==> src/rtl/controle_cronometro_pkg.sv <==
// Shared types and constants for the stopwatch sequencing controller.
package pacote_cronometro;

    // Controller states; encodings are visible on the estado port.
    typedef enum logic [1:0] {
        ZERADO   = 2'b00,
        CONTANDO = 2'b01,
        PAUSADO  = 2'b10,
        VOLTA    = 2'b11
    } estado_t;

    localparam int unsigned NUM_DIGITOS = 4;

endpackage

==> src/rtl/controle_cronometro_gerador_pulso.sv <==
// Modulo-DIVISOR divider with enable and synchronous clear.
// pulso is high while enabled and sitting on the terminal count.
module gerador_pulso #(
    parameter int unsigned DIVISOR = 10
) (
    input  logic clock,
    input  logic resetN,
    input  logic habilitar,
    input  logic zerar,
    output logic pulso
);

    localparam int unsigned LARGURA = $clog2(DIVISOR);
    localparam logic [LARGURA-1:0] TERMINAL = LARGURA'(DIVISOR - 1);

    logic [LARGURA-1:0] contagem;

    // Count 0..DIVISOR-1 while enabled, hold otherwise; clear has priority.
    always_ff @(posedge clock or negedge resetN) begin
        if (!resetN) begin
            contagem <= '0;
        end else if (zerar) begin
            contagem <= '0;
        end else if (habilitar) begin
            if (contagem == TERMINAL) begin
                contagem <= '0;
            end else begin
                contagem <= contagem + 1'b1;
            end
        end
    end

    assign pulso = habilitar && (contagem == TERMINAL);

endmodule

==> src/rtl/controle_cronometro.sv <==
// Stopwatch sequencing controller: button conditioning, start/pause/lap/clear
// FSM, one-second count-enable and 4-digit display scan.
// Optional feature: define DEBOUNCE_EN to insert a stability filter per button.
module controle_cronometro
    import pacote_cronometro::*;
#(
    parameter int unsigned DIVISOR_SEGUNDO   = 50_000_000,
    parameter int unsigned DIVISOR_VARREDURA = 50_000,
    parameter int unsigned FILTRO_CICLOS     = 1_000_000
) (
    input  logic       clock,
    input  logic       resetN,
    input  logic       botaoIniciar,
    input  logic       botaoZerar,
    input  logic       botaoVolta,
    output logic       pulsoSegundo,
    output logic       limpar,
    output logic       congelar,
    output logic [1:0] indiceDigito,
    output logic [3:0] digitoAtivo,
    output logic [1:0] estado
);

    // Bit order for all button vectors: {volta, zerar, iniciar}.
    logic [2:0] botoes;
    logic [2:0] sinc1, sinc2;
    logic [2:0] nivel;
    logic [2:0] anterior;
    logic [2:0] eventos;

    estado_t estado_atual, estado_proximo;
    logic    gera_limpar;
    logic    contando;
    logic    zera_segundo;
    logic    passo_varredura;

    assign botoes = {botaoVolta, botaoZerar, botaoIniciar};

    // Two-flop synchronizer for the asynchronous push-buttons.
    always_ff @(posedge clock or negedge resetN) begin
        if (!resetN) begin
            sinc1 <= '0;
            sinc2 <= '0;
        end else begin
            sinc1 <= botoes;
            sinc2 <= sinc1;
        end
    end

`ifdef DEBOUNCE_EN
    localparam int unsigned LARGURA_FILTRO = $clog2(FILTRO_CICLOS + 1);
    localparam logic [LARGURA_FILTRO-1:0] FILTRO_FIM = LARGURA_FILTRO'(FILTRO_CICLOS - 1);

    logic [2:0]                filtrado;
    logic [LARGURA_FILTRO-1:0] contagem_filtro [3];

    // Accept a new level only after it differs for FILTRO_CICLOS consecutive cycles.
    always_ff @(posedge clock or negedge resetN) begin
        if (!resetN) begin
            filtrado <= '0;
            for (int unsigned i = 0; i < 3; i++) begin
                contagem_filtro[i] <= '0;
            end
        end else begin
            for (int unsigned i = 0; i < 3; i++) begin
                if (sinc2[i] != filtrado[i]) begin
                    if (contagem_filtro[i] == FILTRO_FIM) begin
                        filtrado[i]        <= sinc2[i];
                        contagem_filtro[i] <= '0;
                    end else begin
                        contagem_filtro[i] <= contagem_filtro[i] + 1'b1;
                    end
                end else begin
                    contagem_filtro[i] <= '0;
                end
            end
        end
    end

    assign nivel = filtrado;
`else
    assign nivel = sinc2;
`endif

    // Edge-detector register: one event per press, however long it is held.
    always_ff @(posedge clock or negedge resetN) begin
        if (!resetN) begin
            anterior <= '0;
        end else begin
            anterior <= nivel;
        end
    end

    assign eventos = nivel & ~anterior;

    // Next-state logic; zerar beats iniciar beats volta.
    always_comb begin
        estado_proximo = estado_atual;
        gera_limpar    = 1'b0;
        if (eventos[1]) begin
            estado_proximo = ZERADO;
            gera_limpar    = 1'b1;
        end else if (eventos[0]) begin
            case (estado_atual)
                CONTANDO, VOLTA: estado_proximo = PAUSADO;
                default:         estado_proximo = CONTANDO;
            endcase
        end else if (eventos[2]) begin
            case (estado_atual)
                CONTANDO: estado_proximo = VOLTA;
                VOLTA:    estado_proximo = CONTANDO;
                default:  estado_proximo = estado_atual;
            endcase
        end
    end

    // State register plus registered limpar/congelar aligned with the new state.
    always_ff @(posedge clock or negedge resetN) begin
        if (!resetN) begin
            estado_atual <= ZERADO;
            limpar       <= 1'b0;
            congelar     <= 1'b0;
        end else begin
            estado_atual <= estado_proximo;
            limpar       <= gera_limpar;
            congelar     <= (estado_proximo == VOLTA);
        end
    end

    assign estado   = estado_atual;
    assign contando = (estado_atual == CONTANDO) || (estado_atual == VOLTA);
    // Clearing on the next state zeroes the prescaler on the edge that enters ZERADO.
    assign zera_segundo = (estado_proximo == ZERADO);

    gerador_pulso #(
        .DIVISOR(DIVISOR_SEGUNDO)
    ) u_prescaler_segundo (
        .clock    (clock),
        .resetN   (resetN),
        .habilitar(contando),
        .zerar    (zera_segundo),
        .pulso    (pulsoSegundo)
    );

    gerador_pulso #(
        .DIVISOR(DIVISOR_VARREDURA)
    ) u_prescaler_varredura (
        .clock    (clock),
        .resetN   (resetN),
        .habilitar(1'b1),
        .zerar    (1'b0),
        .pulso    (passo_varredura)
    );

    // Digit scan index, advanced once per scan period.
    always_ff @(posedge clock or negedge resetN) begin
        if (!resetN) begin
            indiceDigito <= '0;
        end else if (passo_varredura) begin
            if (indiceDigito == 2'(NUM_DIGITOS - 1)) begin
                indiceDigito <= '0;
            end else begin
                indiceDigito <= indiceDigito + 1'b1;
            end
        end
    end

    assign digitoAtivo = NUM_DIGITOS'(1) << indiceDigito;

endmodule

==> config.mk <==
export PLATFORM = asap7
export DESIGN_NAME = controle_cronometro
export DESIGN_NICKNAME = d
export VERILOG_FILES = /design/src/rtl/controle_cronometro_pkg.sv /design/src/rtl/controle_cronometro_gerador_pulso.sv /design/src/rtl/controle_cronometro.sv
export SDC_FILE = /design/constraint.sdc
export NUM_CORES = 1
export LEC_CHECK = 0
export BUFFER_PORTS_ARGS = -buffer_cell BUFx2_ASAP7_75t_R
export CAP_MARGIN = 10
export CORE_AREA = 1 1 10.4 10.6
export CORNER = BC
export CTS_CLUSTER_SIZE = 8
export DETAILED_ROUTE_END_ITERATION = 8
export DIE_AREA = 0 0 11.4 11.6
export PLACE_DENSITY_LB_ADDON = 0.08
export SLEW_MARGIN = 25
export SYNTH_ARGS = -nofsm -noshare
export SYNTH_HDL_FRONTEND = slang
export SYNTH_SLANG_ARGS = --single-unit
==> constraint.sdc <==
# times in ps, capacitances in fF
create_clock -name clock -period 260 [get_ports clock]
set_input_delay 52 -clock clock [delete_from_list [all_inputs] [get_ports clock]]
set_output_delay 52 -clock clock [all_outputs]
set_load 1 [all_outputs]
==> results of run 1 <==
[registers in the layout (all words and copies together) (netlist names)]
| signal | count |
|---|---|
| limpar | 1 |
| sinc1 | 3 |
| nivel | 3 |
| estado | 2 |
| anterior | 3 |
| congelar | 1 |
| indiceDigito | 2 |
| u_prescaler_varredura.contagem | 16 |
| u_prescaler_segundo.contagem | 26 |
[worst max-delay path, stage by stage (launching register included)]
cell,delay (ps)
DFFASRHQNx1,53
OR4x1,33
OR5x1,27
OR5x1,38
NOR2x1,10
BUFx3,13
[through the flow]
| step | util, % | hold WS (ps) |
|---|---|---|
| after floorplan | - | 30.83 |
| after global placement | 54.34 | 30.92 |
| after detailed placement | 54.34 | 31.79 |
| after CTS | 56.93 | 0.3761 |
| after global routing | 57.31 | 0.4961 |
| final | 57.31 | 3.965 |
[what timing repair did]
action	CTS	global route
hold buffers	2	1
hold endpoints to repair	2	1
pin swaps	5	3
setup buffers	5	3
setup endpoints to repair	1	1
resized for setup	1	0
[cell type report]
class                   instances  share of cell area, %
multi-input cells             176                  36.37
well taps                      70                  4.035
clock inverters                 6                  1.585
tie cells                      57                  4.928
inverters                      38                  3.285
repair buffers                 33                  5.331
clock buffers                  10                  1.758
flip-flops and latches         57                  42.71
[cells by family after synthesis]
kind of cell,count (synthesis)
buffers and inverters,49
AOI/OAI and AO/OA,33
xor gates and xnor gates,18
and+or+nand+nor,125
other,1
DFF,57
[how the worst max path moves through the flow]
stage	from	end	slack, ps
2_1_floorplan	u_prescaler_segundo.contagem[0]	pulsoSegundo	13
3_3_place_gp	u_prescaler_segundo.contagem[12]	u_prescaler_segundo.contagem[24]	23
3_5_place_dp	u_prescaler_segundo.contagem[12]	u_prescaler_segundo.contagem[24]	24
4_1_cts	u_prescaler_segundo.contagem[22]	pulsoSegundo	-14
5_1_grt	u_prescaler_segundo.contagem[22]	pulsoSegundo	-23
6_report	u_prescaler_segundo.contagem[22]	pulsoSegundo	-14
[where the power goes]
part	switching (mW)	total [mW]	leakage [nW]	internal [mW]
clock	0.147	0.238	1.09	0.0906
sequential	0.00392	0.214	5.99	0.210
combinational	0.0451	0.0747	17.2	0.0296
total	0.196	0.526	24.3	0.330
[metal layers]
layer / routed length, µm / global-route usage [%] / vias to the layer above / part of all wire [%]
M1: - / - / 1078 / -
M2: 254 / 13.27 / 1548 / 38
M3: 363 / 14.11 / 96 / 54
M4: 27 / 1.626 / 30 / 4.0
M5: 28 / 3.084 / 0 / 4.2
M6: 0 / 0 / 0 / 0
M7: 0 / 0 / - / 0
[cells in the final DEF, fill, tap and decap left out, types with 2 or more instances in the layout]
cell         instances
DFFASRHQNx1         57
TIEHIx1             57
INVx1               38
BUFx2               26
OR3x1               25
AND2x2              19
AND3x1              19
BUFx3               15
OR4x1               13
OR2x2               13
NAND2x1             12
XNOR2x2             10
AO21x1               8
XOR2x2               8
OR5x1                7
OA21x2               7
NOR2x1               6
AND4x1               5
AO32x1               5
NOR3x1               5
OAI21x1              4
INVx5                3
AOI21x1              2
AO21x2               2
OA22x2               2
INVx4                2
==> summary.txt, run 1 <==
Run status
  • Status: complete, but fails checks
  • Failing checks: negative setup slack

Logic synthesis
  • Synth top cells by count: DFFASRHQNx1 (57), INVx1 (38), OR3x1 (25)
  • Post-synth top area cell: DFFASRHQNx1
  • Synth Instances: around 280
  • Yosys cell types: 30
  • Simple-Gate Fraction of Synth Area: between 20 and 30%
  • Post-synthesis async set-or-reset flop share: 100.0%
  • Register area share after synthesis: between 50% and 60%
  • Avg Synthesized Cell Area: between 0.15 and 0.2 µm²
  • Mapped cell area: 42.72 µm²
  • Synth Flop Type: DFFASRHQNx1
  • Synth top area cells: DFFASRHQNx1 (51%), OR3x1 (5.1%), AND2x2 (3.9%), AND3x1 (3.9%), INVx1 (3.9%)
  • Synth warn: 1
  • Synth Register Bits: 57
  • Largest family of logic cells by synthesized area: simple AND/OR/NAND/NOR gates
  • Compound-Gate Fraction of Synth Area: 8.601%
  • Top-count cell post-synth: DFFASRHQNx1
  • Post-synthesis adder-cell area fraction: 0%
  • Yosys top cell area share: 50.58%
  • Xor and xnor fraction of the mapped netlist area: approximately 6.8%

Critical path
  • Flop-to-flop setup slack: roughly 13 ps
  • FF-to-FF path depth: 8
  • Critical Path Sink Type: output port
  • Max FO, Critical Path: 4
  • Worst setup SP type: register
  • CP required: 208 ps
  • Crit path DAT: ~220 ps
  • Crit Path Class: reg -> out
  • Reg2Reg Capture Point: u_prescaler_segundo.contagem[22]
  • Reg-to-reg startpoint: u_prescaler_segundo.contagem[2]

STA
  • Final hold vios: 0
  • RSZ-0062 raised after global routing: yes
  • Post-route setup TNS: -13.51 ps
  • Pins Over Slew Limit: 0
  • Final setup viols: 1
  • Worst slew pin tran: 77.32 ps
  • Tmin final: approximately 270 ps
  • Clock Skew: 4.560 ps
  • Final worst slack: -13.51 ps
  • Slew margin rel.: between 70% and 80%
  • Fmax: around 3.7 GHz
  • Fin crit share: 105.2%

Place
  • RePlAce Congestion: approximately 0.56
  • Port Buffers: 15
  • Post-Place Worst Slack: approximately 24 ps
  • Post-DP Area: 47.97 µm²
  • Placed cell count: 420
  • Post-DP HPWL: around 480 µm

Power
  • Pwr/cell area: approximately 10,000 mW/mm²
  • Lkg Pwr: 24.25 nW
  • Tot Pwr: 526.3 µW
  • Worst IR Drop VDD: about 2500 µV

Clocking
  • CTS clock-pin slew for the worst setup and hold paths: approximately 27 ps
  • CTS root buf: BUFx2
  • H-tree Lvls: 3
  • CTS tree: built
  • Clock sinks: between 50 and 60
  • Num CTS Buffers: 9
  • Worst skew pair latency: between 40 and 50 ps
  • Clock Tree Buf Depth: 2

Global routing
  • Global-route wire length before repair: 1145 µm
  • Number of global-route vias before repair: approximately 2,600
  • Gr usage total: 6.565%
  • Grt ovf: 0
  • Largest net degree at the start of global routing: 46

Final layout
  • Layout cell share with drive strength beyond 1: around 30%
  • Final Net Count: 377
  • FF+latch area: 21.61 µm²
  • Area of the multi-input gates: between 15 and 20 µm²
  • Area Overhead vs Synth: 18.43%
  • Filler cell count: just over 500
  • Ant diodes: 0
  • Post-route cell area: a little over 50 µm²
  • Non-Filler Instances: between 400 and 500

Route
  • DRC: 0
  • ANT nets after route: 0
  • First DRT Iteration DRCs: 76
  • Via density: 6.157
  • Routed len/inst: ~1.5 µm
  • WL final: 674 µm
  • Routed vias: roughly 2,800
  • Pre-antenna DRT Iters: 3

Floorplanning
  • Core area: 88.28 µm²
  • Die height: roughly 12 µm
  • Die X-Extent: around 11 µm
  • IO Pins: 16
  • Initial core utilization: roughly half
  • Site Rows: 35
  • Die area: 132.2 µm²

Min path
  • Hold WC Path Type: in -> async

Run
  • Max Cap Viol: 0
(Power assumes the default switching activity.)
==> run 2, diff against run 1 <==
CORE_AREA = 1 1 12.2 12.4   (was 1 1 10.4 10.6)
DIE_AREA = 0 0 13.2 13.4   (was 0 0 11.4 11.6)
==> summary.txt, run 2 (synthesis gave the netlist of run 1 again) <==
Clocking
  • Clock sinks: between 50 and 60
  • CTS root buf: BUFx4
  • Clock Tree Buf Depth: 2
  • CTS tree: built
  • H-tree Lvls: 3
  • CTS clock-pin slew for the worst setup and hold paths: around 15 ps
  • Worst skew pair latency: around 46 ps
  • Num CTS Buffers: 9

Route
  • WL M2: around 320 µm
  • WL final: between 700 and 800 µm
  • Routed len/inst: 1.587 µm
  • DR WL M4: about 35 µm
  • Routed vias: between 2,000 and 3,000
  • First DRT Iteration DRCs: 52
  • M3 wire length: 348 µm
  • Via density: between 6 and 7
  • ANT nets after route: 0
  • DRC: 0
  • Pre-antenna DRT Iters: 3

Final layout
  • Top reg by flops: u_prescaler_segundo.contagem
  • Layout cell share with drive strength beyond 1: between 30% and 40%
  • Commonest cells after routing, fill and taps aside: DFFASRHQNx1 (57), TIEHIx1 (57), INVx1 (38)
  • Max reg flops: 26
  • Filler cell count: about 660
  • Top flop regs: u_prescaler_segundo.contagem: 26 flops, u_prescaler_varredura.contagem: 16 flops
  • Final Net Count: 381
  • Ant diodes: 0
  • Area Overhead vs Synth: 20.62%

Floorplanning
  • Die area: about 180 µm²
  • IO Pins: 16
  • Die height: ~13 µm
  • Site Rows: just over 40
  • Die X-Extent: about 13 µm
  • Core area: between 100 and 150 µm²
  • Initial core utilization: between 30% and 40%

Min path
  • Hold worst-path end: sinc1[2]
  • Hold Path Stages: 2
  • Hold Crit Start: botaoVolta
  • Hold WC Path Type: in -> reg

Place
  • RePlAce Congestion: 0.5273
  • Post-DP HPWL: 499.6 µm
  • Port Buffers: 15

Critical path
  • Crit-path max cell delay: 50 ps
  • Critical path's most frequent cell: OR5x1
  • Max FO, Critical Path: 4
  • Worst path cell trace: OR4x1 -> OR5x1 -> OR5x1 -> NOR2x1 -> BUFx3
  • FF-to-FF path depth: 5
  • Crit-path slowest cell: DFFASRHQNx1
  • Bufs and invs on worst path: 1
  • CP required: just over 200 ps
  • Crit path max-delay family: simple AND/OR/NAND/NOR gates
  • Worst setup SP type: register
  • Critical Path Sink Type: output port
  • Crit Path Class: reg -> out
  • Reg-to-reg startpoint: u_prescaler_varredura.contagem[1]
  • Flop-to-flop setup slack: 28 ps
  • Crit path DAT: between 200 and 250 ps
  • Reg2Reg Capture Point: u_prescaler_varredura.contagem[15]

Global routing
  • Number of global-route vias before repair: 2,554
  • Global-route wire length before repair: ~1200 µm
  • Grt ovf: 0
  • Gr usage total: under 10%
  • Largest net degree at the start of global routing: 58

STA
  • Slew margin rel.: 69.99%
  • Post-route setup TNS: -8.770 ps
  • Tmin final: roughly 270 ps
  • Final hold vios: 0
  • Final setup viols: 1
  • Clock Skew: between 2 and 3 ps
  • Pins Over Slew Limit: 0
  • Fin crit share: 103.4%
  • Final worst slack: -8.770 ps
  • Fmax: about 3.7 GHz
  • RSZ-0062 raised after global routing: yes
  • Worst slew pin tran: roughly 96 ps

Power
  • Tot Pwr: a little under 600 µW
  • Worst IR Drop VDD: roughly 4400 µV
  • Lkg Pwr: 25.31 nW
  • Pwr/cell area: roughly 11,000 mW/mm²

Run status
  • Status: complete, but fails checks
  • Failing checks: negative setup slack

Run
  • Max Cap Viol: 0
[run 2: timing repair]
item	4_1_cts	5_1_grt
pin swaps	5	4
hold endpoints to repair	0	3
hold buffers	0	3
gates resized for setup	1	0
setup endpoints to repair	1	1
setup buffers	1	3
[run 2: cell type report]
| class | instances | area [µm²] | area share, % |
|---|---|---|---|
| Clock inverter | 1 | 0.07290 | 0.1415 |
| Tie cell | 57 | 2.493 | 4.839 |
| Timing Repair Buffer | 37 | 3.047 | 5.914 |
| Tap cell | 82 | 2.391 | 4.641 |
| Multi-Input combinational cell | 176 | 18.40 | 35.71 |
| Inverter | 38 | 1.662 | 3.226 |
| Sequential cell | 57 | 21.61 | 41.94 |
| Clock buffer | 14 | 1.852 | 3.594 |
[run 2: through the flow]
step | utilization (%) | std cells | area [µm²] | hold slack [ps] | setup slack, ps
after global routing | 41.84 | 462 | 51.53 | 11.54 | -17.03
after global placement | 39.81 | 440 | 49.02 | 31.04 | 28.74
after CTS | 41.45 | 456 | 51.04 | 2.428 | -12.88
final | 41.84 | 462 | 51.53 | 15.65 | -8.770
after floorplan | - | 339 | 45.17 | 30.83 | 12.89
after detailed placement | 39.81 | 440 | 49.02 | 31.45 | 27.65
[run 2: worst max path at each step]
stage                     slack (ps)                              from                                to  cells after the start
final                             -9  u_prescaler_segundo.contagem[21]                      pulsoSegundo                      5
after floorplan                   13   u_prescaler_segundo.contagem[0]                      pulsoSegundo                      6
after detailed placement          28   u_prescaler_segundo.contagem[1]  u_prescaler_segundo.contagem[19]                      6
after global routing             -17  u_prescaler_segundo.contagem[22]                      pulsoSegundo                      5
after CTS                        -13   u_prescaler_segundo.contagem[2]                      pulsoSegundo                      5
after global placement            29   u_prescaler_segundo.contagem[1]                      pulsoSegundo                      5
[run 2: metal layers]
layer / up-vias / GRT usage, % / share of wire, %
M7: - / 0 / 0
M1: 1085 / - / -
M4: 25 / 1.715 / 4.8
M2: 1601 / 12.06 / 44
M3: 77 / 10.37 / 47
M6: 0 / 0 / 0
M5: 0 / 2.648 / 3.4
[run 2: report_power, final]
group          switching (mW)  total [mW]  internal [mW]
Sequential            0.00416       0.216          0.211
Clock                   0.122       0.301          0.178
Combinational          0.0454      0.0751         0.0297
[run 2: worst reg2reg max path, delay by kind of cell, from the launching register on]
family	cells	stage delay, ps
XOR/XNOR	1	27
flip-flops	1	53
AND/OR/NAND/NOR	4	139
==> run 3, diff against run 2 <==
CELL_PAD_IN_SITES_DETAIL_PLACEMENT = 0   (was not set)
CELL_PAD_IN_SITES_GLOBAL_PLACEMENT = 2   (was not set)
==> summary.txt, run 3 (synthesis gave the netlist of run 1 again) <==
Power
  • Switch Pwr: between 150 and 200 µW
  • Lkg Pwr: between 20 and 25 nW
  • Clock network fraction of total power: 49.8%
  • Pwr/cell area: between 10,000 and 15,000 mW/mm²
  • Combinational share of power: about 13%
  • Worst IR Drop VDD: about 3200 µV
  • Flop pwr share: 37.3%
  • Internal power: between 400 and 500 µW
  • Sw Share: ~29%

Clocking
  • Hold buffers post-CTS: 0
  • Worst skew pair latency: approximately 45 ps
  • Clock Tree Buf Depth: 2
  • CTS root buf: BUFx4
  • CTS tree: built
  • Clock sinks: 57
  • Num CTS Buffers: 9
  • CTS clock-pin slew for the worst setup and hold paths: around 14 ps
  • H-tree Lvls: 3

Global routing
  • Gr usage total: 5.652%
  • Global-route wire length before repair: approximately 1300 µm
  • Grt ovf: 0
  • Number of global-route vias before repair: 2,615
  • Largest net degree at the start of global routing: 36

Min path
  • Hold worst-path end: sinc1[2]
  • Hold WC Path Type: in -> reg
  • Hold Path Stages: 1
  • Hold Crit Start: botaoVolta

Critical path
  • Bufs and invs on worst path: 1
  • Crit-path slowest cell: DFFASRHQNx1
  • Crit path max-delay family: simple AND/OR/NAND/NOR gates
  • Critical path's most frequent cell: OR5x1
  • CP required: ~210 ps
  • FF-to-FF path depth: 6
  • Max FO, Critical Path: 3
  • Flop-to-flop setup slack: between 20 and 30 ps
  • Worst setup SP type: register
  • Critical Path Sink Type: output port
  • Worst path cell trace: OR5x1 -> OR3x1 -> OR5x1 -> NOR2x1 -> BUFx3
  • Reg-to-reg startpoint: u_prescaler_segundo.contagem[7]
  • Crit path DAT: between 200 and 250 ps
  • Reg2Reg Capture Point: u_prescaler_segundo.contagem[22]
  • Crit Path Class: reg -> out
  • Crit-path max cell delay: around 47 ps

Final layout
  • Final Net Count: around 380
  • Top flop regs: u_prescaler_segundo.contagem: 26 flops, u_prescaler_varredura.contagem: 16 flops
  • Ant diodes: 0
  • Post-route cell area: around 50 µm²
  • Layout cell share with drive strength beyond 1: just under 30%
  • Top reg by flops: u_prescaler_segundo.contagem
  • Area Overhead vs Synth: 19.73%
  • Commonest cells after routing, fill and taps aside: DFFASRHQNx1 (57), TIEHIx1 (57), INVx1 (38)
  • Filler cell count: approximately 620
  • Max reg flops: 26
  • Final Core Density: a little over 40%

Route
  • WL final: around 760 µm
  • DRC: 0
  • Pre-antenna DRT Iters: 4
  • Via density: 6.115
  • First DRT Iteration DRCs: slightly below 80
  • M3 wire length: approximately 370 µm
  • DR WL M4: between 40 and 50 µm
  • ANT nets after route: 0
  • Routed len/inst: 1.647 µm
  • WL M2: 324 µm
  • Routed vias: 2,807

STA
  • Pins Over Slew Limit: 0
  • Final setup viols: 1
  • Fin crit share: 102.7%
  • Clock Skew: ~2.5 ps
  • Slew margin rel.: between 60% and 70%
  • Final hold vios: 0
  • Post-route setup TNS: -7.134 ps
  • Final worst slack: -7.134 ps
  • Tmin final: 267.1 ps
  • Worst slew pin tran: between 100 and 150 ps
  • Fmax: roughly 3.7 GHz
  • Fin Hold WS: between 4 and 5 ps
  • RSZ-0062 raised after global routing: yes

Floorplanning
  • Die height: approximately 13 µm
  • Core area: 123.1 µm²
  • Die X-Extent: 13.20 µm
  • IO Pins: 16
  • Initial core utilization: 34.69%
  • Die area: about 180 µm²
  • Site Rows: between 40 and 50

Place
  • Post-Place Worst Slack: 26.10 ps
  • RePlAce Congestion: 0.5291
  • Post-DP HPWL: 522.5 µm
  • Post-DP Area: a little under 50 µm²
  • Port Buffers: 15

Run status
  • Failing checks: negative setup slack
  • Status: complete, but fails checks

Run
  • Max Cap Viol: 0
-- run 3: cell types whose count changed in the layout (fill, tap and decap cells not counted) --
cell / change
BUFx8: -3
BUFx12: +1
BUFx3: -1
-- run 3: worst max path at each step --
stage / endpoint / from / cells past startpoint / slack (ps)
CTS: pulsoSegundo / u_prescaler_segundo.contagem[3] / 5 / -12
global placement: pulsoSegundo / u_prescaler_segundo.contagem[1] / 5 / 28
finish: pulsoSegundo / u_prescaler_segundo.contagem[3] / 5 / -7
floorplan: pulsoSegundo / u_prescaler_segundo.contagem[0] / 6 / 13
detailed placement: pulsoSegundo / u_prescaler_segundo.contagem[1] / 5 / 26
global route: pulsoSegundo / u_prescaler_segundo.contagem[2] / 5 / -16
-- run 3: per-stage QoR --
stage	instances	power, mW
6_report	459	0.5767
3_3_place_gp	438	0.2947
5_1_grt	459	0.5992
3_5_place_dp	438	0.2947
4_1_cts	458	0.5838
2_1_floorplan	339	0.2764
-- run 3: timing repair --
action                     CTS  global route
setup endpoints to repair    1             1
resized for setup            1             0
setup buffers                4             1
pin swaps                    5             2
-- run 3: cell type report --
type                            instances  area (µm²)  share of cell area [%]
Tap cell                               82       2.391                   4.675
Sequential cell                        57       21.61                   42.25
Clock buffer                           15       1.779                   3.478
Tie cell                               57       2.493                   4.875
Clock inverter                          1     0.07290                  0.1425
Timing Repair Buffer                   33       2.741                   5.359
Multi-Input combinational cell        176       18.40                   35.98
Inverter                               38       1.662                   3.250
-- run 3: power by group through the flow --
stage	clock network [mW]	registers [mW]	logic (mW)
final	0.287	0.215	0.0744
after CTS	0.293	0.215	0.0752
after detailed placement	0	0.221	0.0735
after global placement	0	0.221	0.0736
after floorplan	0	0.222	0.0545
after global routing	0.304	0.216	0.0792
-- run 3: worst reg2reg max path, stage delays in order (launching register included) --
cell	delay [ps]
DFFASRHQNx1	56
OR4x1	41
OR3x1	47
BUFx3	31
NOR3x1	11
AND4x1	23
AO21x2	13
-- run 3: routing by layer --
layer	up-vias	GRT usage [%]	part of all wire (%)
M5	0	2.460	2.6
M6	0	0	0
M7	-	0	0
M4	22	1.982	5.4
M1	1078	-	-
M2	1608	12.86	43
M3	99	10.61	49
